--- src/rtl/adder_pkg.sv ---
// Shared types and elaboration helpers for the pipelined adder.
package adder_pkg;

   // Per-stage control record; operand and sum slices are kept in arrays sized by the top.
   typedef struct packed {
      logic valid;
      logic carry;
      logic ovf;
   } stage_ctl_t;

   function automatic int slice_width(input int width, input int stages);
      return width / stages;
   endfunction

   function automatic bit params_ok(input int width, input int stages);
      return (stages >= 1) && (stages <= width) && ((width % stages) == 0);
   endfunction

endpackage

--- src/rtl/add_slice.sv ---
// Combinational W-bit ripple adder; each cell is a full adder built from two half adders.
module add_slice #(
   parameter int W = 4
) (
   input  logic [W-1:0] a,
   input  logic [W-1:0] b,
   input  logic         cin,
   output logic [W-1:0] sum,
   output logic         cout,
   output logic         c_msb
);

   logic [W:0] carry;

   assign carry[0] = cin;

   for (genvar gi = 0; gi < W; gi++) begin : g_cell
      logic h1_sum;
      logic h1_carry;
      logic h2_carry;

      assign h1_sum       = a[gi] ^ b[gi];
      assign h1_carry     = a[gi] & b[gi];
      assign sum[gi]      = h1_sum ^ carry[gi];
      assign h2_carry     = h1_sum & carry[gi];
      assign carry[gi+1]  = h1_carry | h2_carry;
   end

   assign cout  = carry[W];
   assign c_msb = carry[W-1];

endmodule

--- src/rtl/pipelined_adder.sv ---
// WIDTH-bit adder split into STAGES registered ripple slices with valid/ready on both sides.
// Optional macro PIPELINED_ADDER_SUB_EN adds in_sub, turning the block into A - B when set.
module pipelined_adder
   import adder_pkg::*;
#(
   parameter int WIDTH  = 8,
   parameter int STAGES = 2
) (
   input  logic             clk,
   input  logic             rst,
   input  logic             in_valid,
   output logic             in_ready,
   input  logic [WIDTH-1:0] in_a,
   input  logic [WIDTH-1:0] in_b,
   input  logic             in_cin,
`ifdef PIPELINED_ADDER_SUB_EN
   input  logic             in_sub,
`endif
   output logic             out_valid,
   input  logic             out_ready,
   output logic [WIDTH-1:0] out_sum,
   output logic             out_cout,
   output logic             out_ovf
);

   localparam int SLICE_W = slice_width(WIDTH, STAGES);

   if (!params_ok(WIDTH, STAGES)) begin : g_bad_params
      $fatal(1, "pipelined_adder: WIDTH must be a multiple of STAGES and 1 <= STAGES <= WIDTH");
   end

   logic             adv;
   logic [WIDTH-1:0] b_eff;
   logic             cin_eff;

`ifdef PIPELINED_ADDER_SUB_EN
   assign b_eff   = in_sub ? ~in_b : in_b;
   assign cin_eff = in_sub ? 1'b1 : in_cin;
`else
   assign b_eff   = in_b;
   assign cin_eff = in_cin;
`endif

   // Single stall signal: the whole pipe, bubbles included, moves or holds together.
   assign adv      = !out_valid || out_ready;
   assign in_ready = adv;

   logic [WIDTH-1:0]   a_src     [STAGES];
   logic [WIDTH-1:0]   b_src     [STAGES];
   logic [WIDTH-1:0]   sum_src   [STAGES];
   logic               cin_src   [STAGES];
   logic               valid_src [STAGES];
   logic [SLICE_W-1:0] slice_sum [STAGES];
   logic               slice_cout[STAGES];
   logic               slice_cmsb[STAGES];
   logic [WIDTH-1:0]   sum_next  [STAGES];
   stage_ctl_t         ctl_next  [STAGES];

   logic [WIDTH-1:0]   a_reg     [STAGES];
   logic [WIDTH-1:0]   b_reg     [STAGES];
   logic [WIDTH-1:0]   sum_reg   [STAGES];
   stage_ctl_t         ctl_reg   [STAGES];

   for (genvar gi = 0; gi < STAGES; gi++) begin : g_stage
      if (gi == 0) begin : g_head
         assign a_src[gi]     = in_a;
         assign b_src[gi]     = b_eff;
         assign sum_src[gi]   = '0;
         assign cin_src[gi]   = cin_eff;
         assign valid_src[gi] = in_valid;
      end else begin : g_body
         assign a_src[gi]     = a_reg[gi-1];
         assign b_src[gi]     = b_reg[gi-1];
         assign sum_src[gi]   = sum_reg[gi-1];
         assign cin_src[gi]   = ctl_reg[gi-1].carry;
         assign valid_src[gi] = ctl_reg[gi-1].valid;
      end

      add_slice #(.W(SLICE_W)) u_slice (
         .a     (a_src[gi][gi*SLICE_W +: SLICE_W]),
         .b     (b_src[gi][gi*SLICE_W +: SLICE_W]),
         .cin   (cin_src[gi]),
         .sum   (slice_sum[gi]),
         .cout  (slice_cout[gi]),
         .c_msb (slice_cmsb[gi])
      );

      // Slices above this one are still zero, so the new slice can simply be OR-ed in.
      assign sum_next[gi] = sum_src[gi] | (WIDTH'(slice_sum[gi]) << (gi*SLICE_W));
      assign ctl_next[gi] = '{valid: valid_src[gi],
                              carry: slice_cout[gi],
                              ovf:   slice_cout[gi] ^ slice_cmsb[gi]};
   end

   always_ff @(posedge clk) begin
      if (rst) begin
         for (int k = 0; k < STAGES; k++) begin
            ctl_reg[k] <= '0;
            sum_reg[k] <= '0;
            a_reg[k]   <= '0;
            b_reg[k]   <= '0;
         end
      end else if (adv) begin
         for (int k = 0; k < STAGES; k++) begin
            ctl_reg[k] <= ctl_next[k];
            sum_reg[k] <= sum_next[k];
            a_reg[k]   <= a_src[k];
            b_reg[k]   <= b_src[k];
         end
      end
   end

   assign out_valid = ctl_reg[STAGES-1].valid;
   assign out_sum   = sum_reg[STAGES-1];
   assign out_cout  = ctl_reg[STAGES-1].carry;
   assign out_ovf   = ctl_reg[STAGES-1].ovf;

endmodule

--- config.mk ---
export PLATFORM = asap7
export DESIGN_NAME = pipelined_adder
export DESIGN_NICKNAME = d
export VERILOG_FILES = /design/src/rtl/adder_pkg.sv /design/src/rtl/add_slice.sv /design/src/rtl/pipelined_adder.sv
export SDC_FILE = /design/constraint.sdc
export NUM_CORES = 1
export LEC_CHECK = 0
export BUFFER_PORTS_ARGS = -buffer_cell BUFx2_ASAP7_75t_R
export CORE_MARGIN = 0.5
export CORE_UTILIZATION = 30
export CORNER = BC
export CTS_BUF_LIST = BUFx4_ASAP7_75t_R BUFx8_ASAP7_75t_R
export CTS_CLUSTER_DIAMETER = 10
export DETAILED_ROUTE_END_ITERATION = 10
export PLACE_DENSITY = 0.49
export RECOVER_POWER = 25
export SLEW_MARGIN = 20
export SYNTH_ARGS = -nofsm -noshare
export SYNTH_HDL_FRONTEND = slang
export SYNTH_SLANG_ARGS = --single-unit
--- constraint.sdc ---
# times in ps, capacitances in fF
create_clock -name clk -period 240 [get_ports clk]
set_input_delay 12 -clock clk [delete_from_list [all_inputs] [get_ports clk]]
set_output_delay 12 -clock clk [all_outputs]
set_load 5 [all_outputs]
==> results by group, run 1 <==
Status
  – Run status: finished clean

Clocking
  – Skew-Pair Late Insertion Delay: 40 ps
  – Htree depth: 1
  – Clock input transition at the sequential cells of the worst setup and hold paths: 19 ps
  – CTS Buf Count: 3
  – Post-CTS Setup Bufs: 0
  – Clk sinks: 25
  – Cts repair resizes: 0
  – CTS tree: built
  – Clk root buf: BUFx4
  – CTS hold repair buffers: 8
  – CTS Buffer Depth: 2

Die
  – Rows: 27
  – Die width: 8.33 um
  – Die Area: 69.5 um2
  – Initial Util: 0.304
  – Core area: 53.1 um2
  – Die Y: 8.33 um
  – I/O pin total: 33

Routing
  – 1st-iter DRT viols: 43
  – M3 routed WL: 121 um
  – Vias/cell: 4.89
  – Final ANT Viol Nets: 0
  – WL final: 257 um
  – WL/cell: 1.22 um
  – M4 wire length: 16 um
  – DR DRC count: 0
  – First-pass DRT Iterations: 2
  – DRT M2 WL: 106 um
  – Via count: 1027

Power and ir drop
  – Register share of total power: 0.509
  – P per Cell Area: 17800 nW/um2
  – Logic pwr share: 0.254
  – Clock power frac: 0.236
  – LEAKAGE: 0.0119 uW
  – Internal: 263 uW
  – Switching Fraction: 0.276
  – Worst vdd ir: 3.09 mV
  – Net Sw Power: 100 uW

Critical path
  – Arr. time, crit path: 212 ps
  – Worst setup path endpoint: in_ready
  – Worst Reg-to-Reg Cells: 9
  – CP max-delay cell: INVx2
  – RR Endpoint: sum_reg[0][15]
  – Critical Path End Type: output port
  – Worst r2r src: a_reg[0][4]
  – Critical path class: reg2out
  – Worst path required time: 228 ps
  – Cell Chain, Critical Path: NOR2x2, INVx2, BUFx2
  – CP Max Fanout: 27
  – R2r setup slk: 25 ps
  – CP Launch Type: flip-flop
  – Worst path max stage delay: 51 ps
  – Crit. Startpoint: ctl_reg[0][5]

STA
  – Rel. slew slack: 0.713
  – Fin. max-slew vios: 0
  – Period Utilization, post-route: 0.934
  – Final Hold Viols: 0
  – Final min period: 224 ps
  – RSZ-0062 raised after global routing: false
  – Slew at the pin closest to its max-slew limit: 92.0 ps
  – Final setup TNS: 0 ps
  – Setup Viol. Count Final: 0
  – Worst Skew: 2.00 ps
  – F_max: 4460 MHz
  – Hold slack: 2.34 ps

Synth
  – Post-Syn Area: 16.1 um2
  – Syn Nets: 147
  – Number of distinct library cells after synthesis: 15
  – Cells after synthesis: 118
  – Syn Area/Cell: 0.137 um2
  – Largest cells by area after synthesis: DFFHQNx1 (45%), OA211x2 (17%), FAx1 (10%), NAND2x1 (8.7%), INVx1 (7.0%)
  – Seq cells post-synth: 25
  – Synth Warn #: 1
  – Largest area contributor in the netlist: DFFHQNx1
  – Top cell type's share of synthesized area: 0.452
  – Post-synthesis sequential area ratio: 0.452

Final layout
  – ANT cells: 0
  – Fraction of layout cells with a size suffix above 1: 0.500
  – Final nets: 186
  – Max reg flops: 12
  – Syn-to-layout area delta: 26.5%

Place
  – Post-DP HPWL: 191 um
  – Routability cong.: 0.492
  – Buffers on Ports: 32

Global route
  – Total track usage: 0.0500
  – First-pass GRT wire length: 437 um
  – Vias in the first global route: 1111
  – Largest net degree at the start of global routing: 28
  – Gr ovfl total: 0

Run
  – MaxCap Viol Count: 0

Worst hold path
  – Hold/Removal Path Class: in2reg
==> stage by stage <==
stage | instance area [um2] | setup slack, ps | power, uW | utilization | cells
2_1_floorplan | 16.1 | 26.9 | 260 | - | 118
3_3_place_gp | 19.4 | 20.2 | 280 | 0.365 | 198
3_5_place_dp | 19.4 | 15.9 | 281 | 0.365 | 198
4_1_cts | 20.4 | 14.2 | 367 | 0.384 | 210
5_1_grt | 20.4 | 8.46 | 374 | 0.384 | 210
6_report | 20.4 | 15.9 | 363 | 0.384 | 210
==> logic make-up after synthesis <==
family                     count (synthesis)  synth area share
adders and majority gates                  8             0.101
DFF                                       25             0.452
buffers and inverters                     33             0.113
AOI/OAI and AO/OA                         26             0.190
and+or+nand+nor                           26             0.145
==> critical path, delay by kind of cell (launching register included) <==
family / cells / cell delay, ps
buf+inv: 2 / 83
flops: 1 / 46
simple gates: 1 / 39
==> final cells by class <==
| cell class | instances | area, um2 |
|---|---|---|
| clock buffers | 4 | 0.408 |
| fillers | 287 | 32.7 |
| inverters | 27 | 1.20 |
| flip-flops and latches | 25 | 7.29 |
| multi-input cells | 60 | 7.03 |
| repair buffers | 40 | 2.92 |
| well taps | 54 | 1.57 |
==> synthesized netlist by cell type <==
library cell and n:
BUFx4f 1, NOR2x2 1, AO221x1 1, AND2x2 1, NOR2x1 1, OR2x2 7
FAx1 8, DFFHQNx1 25, INVx1 26, BUFx2 3, NAND2x1 16, AOI21x1 1
OA211x2 24, INVx2 1, BUFx6f 2
==> worst min path at each step <==
stage | cells past startpoint | to | slack (ps) | from
after floorplan | 1 | ctl_reg[0][5] | 7 | rst
after global placement | 2 | ctl_reg[0][5] | 20 | rst
after detailed placement | 2 | ctl_reg[0][5] | 21 | rst
after CTS | 3 | a_reg[0][6] | 2 | in_a[6]
after global routing | 3 | ctl_reg[0][2] | 2 | in_valid
final | 3 | ctl_reg[0][2] | 2 | in_valid
==> power by group through the flow <==
stage / Clock [uW] / Sequential (uW) / Combinational [uW]
detailed placement: 0 / 191 / 90.4
CTS: 88.1 / 185 / 93.4
floorplan: 0 / 190 / 70.3
global route: 91.8 / 185 / 97.0
global placement: 0 / 191 / 89.5
finish: 85.9 / 185 / 92.4
==> cells in the final DEF (no fill, tap or decap) <==
master,netlist,layout
BUFx4,0,4
NOR2x2,1,1
NAND2x1,16,16
OA211x2,24,24
FAx1,8,8
AO221x1,1,1
OR2x2,7,7
BUFx2,3,40
INVx1,26,26
AND2x2,1,1
AOI21x1,1,1
INVx2,1,1
NOR2x1,1,1
DFFHQNx1,25,25
==> layer usage <==
layer	GRT usage	vias to the layer above	part of all wire
M7	0	-	0
M6	0	0	0
M5	0.0216	0	0.047
M4	0.0146	20	0.062
M3	0.101	50	0.47
M2	0.106	525	0.41
M1	-	432	-
Power figures use the tool's default switching activity.
==> run 2: changes to the inputs <==
CELL_PAD_IN_SITES_DETAIL_PLACEMENT = 1   (was unset)
CELL_PAD_IN_SITES_GLOBAL_PLACEMENT = 1   (was unset)
PLACE_DENSITY = 0.59   (was 0.49)
==> run 2 against run 1 <==
  * Clock power grew 2%
  * Combinational power is essentially flat
  * Sequential power is essentially flat
  * Clock skew is essentially flat
  * Final cell count is the same
  * Non-clock buffer count is the same
  * Via count grew 3.9%
  * Register-to-register slack lost 3 ps
  * Highest routed layer unchanged
  * Utilization is the same
==> results by group, run 2 (synthesized netlist as in run 1, its figures left out) <==
Die
  – Initial Util: 0.304
  – Die Area: 69.5 um2
  – Die width: 8.33 um
  – Rows: 27
  – I/O pin total: 33
  – Die Y: 8.33 um
  – Core area: 53.1 um2

Final layout
  – Final nets: 186
  – Multi-input logic area: 7.03 um2
  – Fraction of layout cells with a size suffix above 1: 0.500
  – Syn-to-layout area delta: 26.5%
  – Fillcell total: 337
  – Most frequent cells in the layout: BUFx2 (40), INVx1 (26), DFFHQNx1 (25), OA211x2 (24), NAND2x1 (16)
  – ANT cells: 0
  – Max reg flops: 12
  – Reg area: 7.29 um2
  – Commonest non-fill, non-tap cell in the layout: BUFx2

Routing
  – WL final: 264 um
  – Final ANT Viol Nets: 0
  – Vias/cell: 5.08
  – Via count: 1067
  – First-pass DRT Iterations: 2
  – WL/cell: 1.26 um
  – 1st-iter DRT viols: 43
  – DR DRC count: 0

Clocking
  – CTS hold repair buffers: 8
  – Skew-Pair Late Insertion Delay: 41 ps
  – CTS tree: built
  – Clk sinks: 25
  – Clk root buf: BUFx4
  – Cts repair resizes: 0
  – Post-CTS Setup Bufs: 0
  – Clock input transition at the sequential cells of the worst setup and hold paths: 20 ps
  – CTS Buffer Depth: 2
  – CTS Buf Count: 3
  – Htree depth: 1

Power and ir drop
  – Register share of total power: 0.508
  – Worst vdd ir: 2.81 mV
  – LEAKAGE: 0.0119 uW
  – Net Sw Power: 101 uW
  – P per Cell Area: 17800 nW/um2
  – Internal: 263 uW
  – Switching Fraction: 0.279
  – Clock power frac: 0.239
  – Logic pwr share: 0.253

Worst hold path
  – HP Start: in_b[6]
  – Hold/Removal Path Class: in2reg
  – WHS Endpoint: b_reg[0][6]
  – Hold path depth: 3

Place
  – Routability cong.: 0.484
  – Setup WS pre-CTS: 12.6 ps
  – Buffers on Ports: 32
  – Post-DP HPWL: 197 um

Global route
  – First-pass GRT wire length: 453 um
  – Gr ovfl total: 0
  – Largest net degree at the start of global routing: 28
  – Total track usage: 0.0521
  – Vias in the first global route: 1072

STA
  – Final min period: 227 ps
  – Fin worst setup slack: 13.3 ps
  – Slew at the pin closest to its max-slew limit: 92.0 ps
  – Rel. slew slack: 0.713
  – RSZ-0062 raised after global routing: false
  – Period Utilization, post-route: 0.945
  – Final Hold Viols: 0
  – Setup Viol. Count Final: 0
  – Fin. max-slew vios: 0
  – Worst Skew: 1.97 ps
  – Hold slack: 0.968 ps
  – Final setup TNS: 0 ps
  – F_max: 4410 MHz

Critical path
  – Worst path required time: 228 ps
  – CP max-delay cell: INVx2
  – Worst path max stage delay: 51 ps
  – Cell Chain, Critical Path: NOR2x2, INVx2, BUFx2
  – Critical Path End Type: output port
  – CP Launch Type: flip-flop
  – Worst Reg-to-Reg Cells: 9
  – Critical path class: reg2out
  – Arr. time, crit path: 215 ps
  – CP Max Fanout: 27
  – R2r setup slk: 22 ps
  – RR Endpoint: sum_reg[0][15]
  – Worst r2r src: a_reg[0][4]

Run
  – MaxCap Viol Count: 0

Status
  – Run status: finished clean
==> run 2: cell counts in the layout (fill, tap and decap cells not counted) <==
Identical to the previous run, type by type.
==> run 2: worst max-delay path: cells and delay by family, from the launching register on <==
| family | cells | cell delay, ps |
|---|---|---|
| buf+inv | 2 | 82 |
| flops | 1 | 47 |
| simple gates | 1 | 37 |
==> run 2: per-stage QoR <==
| stage | util | power [uW] | cells | area [um2] |
|---|---|---|---|---|
| 3_5_place_dp | 0.365 | 281 | 198 | 19.4 |
| 2_1_floorplan | - | 260 | 118 | 16.1 |
| 3_3_place_gp | 0.365 | 280 | 198 | 19.4 |
| 6_report | 0.384 | 364 | 210 | 20.4 |
| 4_1_cts | 0.384 | 367 | 210 | 20.4 |
| 5_1_grt | 0.384 | 375 | 210 | 20.4 |
==> run 2: per-layer routing <==
| metal | GRT usage | wire [um] | share of wire | up-vias |
|---|---|---|---|---|
| M1 | - | - | - | 432 |
| M2 | 0.116 | 111 | 0.42 | 562 |
| M3 | 0.0970 | 123 | 0.47 | 55 |
| M4 | 0.0164 | 16 | 0.061 | 18 |
| M5 | 0.0266 | 13 | 0.049 | 0 |
| M6 | 0 | 0 | 0 | 0 |
| M7 | 0 | 0 | 0 | - |
==> run 2: power groups by stage <==
stage,sequential (uW),clock [uW],combinational [uW]
final,185,87.2,92.2
after floorplan,190,0,70.3
after CTS,185,88.6,93.3
after global routing,186,93.2,96.7
after global placement,191,0,89.4
after detailed placement,191,0,90.3
==> run 2: cell type report <==
cell class / count / share of cell area
inverter: 27 / 0.0586
clock buffer: 4 / 0.0200
sequential: 25 / 0.357
multi-input combinational: 60 / 0.344
tap: 54 / 0.0771
timing repair buffer: 40 / 0.143
==> run 2: worst max-delay path by stage <==
| stage | from | end | slack, ps | depth (start not counted) |
|---|---|---|---|---|
| 6_report | ctl_reg[0][5] | in_ready | 13 | 3 |
| 4_1_cts | ctl_reg[0][5] | in_ready | 12 | 3 |
| 2_1_floorplan | a_reg[0][4] | sum_reg[0][15] | 27 | 9 |
| 3_5_place_dp | a_reg[0][4] | sum_reg[0][15] | 13 | 9 |
| 3_3_place_gp | a_reg[0][4] | sum_reg[0][15] | 21 | 9 |
| 5_1_grt | ctl_reg[0][5] | in_ready | 4 | 3 |
==> run 3: changes to the inputs <==
PLACE_DENSITY = unset   (was 0.59)
PLACE_DENSITY_LB_ADDON = 0.15   (was unset)
==> run 3 against run 2 <==
  * Utilization stayed put
  * Highest routed layer unchanged
  * Combinational power hardly changed
  * Critical path depth stayed put
  * Flip-flop and latch count stayed put
  * Sequential share of layout area stayed put
==> results by group, run 3 (synthesized netlist as in run 1, its figures left out) <==
Critical path
  – Arr. time, crit path: 213 ps
  – Cell Chain, Critical Path: NOR2x2, INVx2, BUFx2
  – Critical path class: reg2out
  – CP bufs+invs: 2
  – CP Max Fanout: 27
  – Worst path required time: 228 ps
  – CP Launch Type: flip-flop
  – CP max-delay cell: INVx2
  – CP top delay family: buffers and inverters
  – Critical Path End Type: output port
  – Worst path max stage delay: 52 ps

Final layout
  – Commonest non-fill, non-tap cell in the layout: BUFx2
  – Syn-to-layout area delta: 26.5%
  – Fraction of layout cells with a size suffix above 1: 0.500
  – ANT cells: 0
  – Most frequent cells in the layout: BUFx2 (40), INVx1 (26), DFFHQNx1 (25), OA211x2 (24), NAND2x1 (16)
  – Final nets: 186
  – Max reg flops: 12

STA
  – Final Hold Viols: 0
  – Setup Viol. Count Final: 0
  – RSZ-0062 raised after global routing: false
  – Slew at the pin closest to its max-slew limit: 98.5 ps
  – Fin. max-slew vios: 0
  – Rel. slew slack: 0.692
  – Final setup TNS: 0 ps
  – Period Utilization, post-route: 0.938
  – F_max: 4440 MHz
  – Fin worst setup slack: 14.8 ps
  – Final min period: 225 ps
  – Worst Skew: 1.99 ps

Place
  – Post-DP HPWL: 194 um
  – Routability cong.: 0.501
  – Buffers on Ports: 32
  – Setup WS pre-CTS: 15.7 ps

Clocking
  – Cts repair resizes: 0
  – CTS Buffer Depth: 2
  – Clock input transition at the sequential cells of the worst setup and hold paths: 20 ps
  – Htree depth: 1
  – Skew-Pair Late Insertion Delay: 40 ps
  – Clk root buf: BUFx4
  – Post-CTS Setup Bufs: 0
  – CTS tree: built
  – CTS Buf Count: 3
  – CTS hold repair buffers: 8
  – Clk sinks: 25

Power and ir drop
  – P per Cell Area: 17900 nW/um2
  – Worst vdd ir: 3.18 mV
  – LEAKAGE: 0.0119 uW

Routing
  – 1st-iter DRT viols: 21
  – Vias/cell: 4.96
  – Via count: 1041
  – WL final: 266 um
  – Final ANT Viol Nets: 0
  – M4 wire length: 15 um
  – DR DRC count: 0
  – M3 routed WL: 122 um
  – WL/cell: 1.27 um
  – First-pass DRT Iterations: 2
  – DRT M2 WL: 116 um

Die
  – Die Y: 8.33 um
  – Rows: 27
  – Die width: 8.33 um
  – Die Area: 69.5 um2
  – I/O pin total: 33
  – Core area: 53.1 um2
  – Initial Util: 0.304

Global route
  – Gr ovfl total: 0
  – Vias in the first global route: 1162
  – Largest net degree at the start of global routing: 28
  – Total track usage: 0.0533
  – First-pass GRT wire length: 469 um

Worst hold path
  – Hold/Removal Path Class: in2reg

Status
  – Run status: finished clean

Run
  – MaxCap Viol Count: 0
## run 3: cell counts in the layout (fill, tap and decap cells not counted)
No cell type changed its count.
## run 3: worst min-delay path: stages
cell and delay [ps]:
BUFx2 10, BUFx2 12, OA211x2 21
## run 3: report_power, final
part	leakage (uW)	internal [uW]	switching, uW
clock	0.000304	40.1	47.4
sequential	0.00401	176	8.97
combinational	0.00763	46.8	45.6
## run 3: path summary, 6_finish.rpt
| kind | to | startpoint | slack (ps) | depth (start not counted) |
|---|---|---|---|---|
| setup / recovery | in_ready | ctl_reg[0][5] | 15 | 3 |
| hold / removal | a_reg[0][6] | in_a[6] | 2 | 3 |
| setup reg to reg | sum_reg[0][15] | a_reg[0][4] | 23 | 9 |
| hold reg to reg | ctl_reg[0][5] | ctl_reg[0][2] | 50 | 2 |
## run 3: cell type report
class / instances / area, um2
clock buffer: 4 / 0.408
fill: 330 / 32.7
inverter: 27 / 1.20
multi-input combinational: 60 / 7.03
sequential: 25 / 7.29
tap: 54 / 1.57
timing repair buffer: 40 / 2.92
## run 3: per-layer routing
layer  global-route usage  share of wire  vias to the layer above
M1                      -              -                      432
M2                  0.114           0.44                      543
M3                  0.107           0.46                       46
M4                 0.0176          0.056                       20
M5                 0.0209          0.041                        0
M6                      0              0                        0
M7                      0              0                        -
## run 3: metrics by stage
step | util | instance area (um2) | hold slack, ps | std cells | total power, uW
after global placement | 0.365 | 19.4 | 20.0 | 198 | 280
after floorplan | - | 16.1 | 6.73 | 118 | 260
after global routing | 0.384 | 20.4 | 0.789 | 210 | 375
after CTS | 0.384 | 20.4 | 1.23 | 210 | 368
final | 0.384 | 20.4 | 1.60 | 210 | 365
after detailed placement | 0.365 | 19.4 | 20.0 | 198 | 281
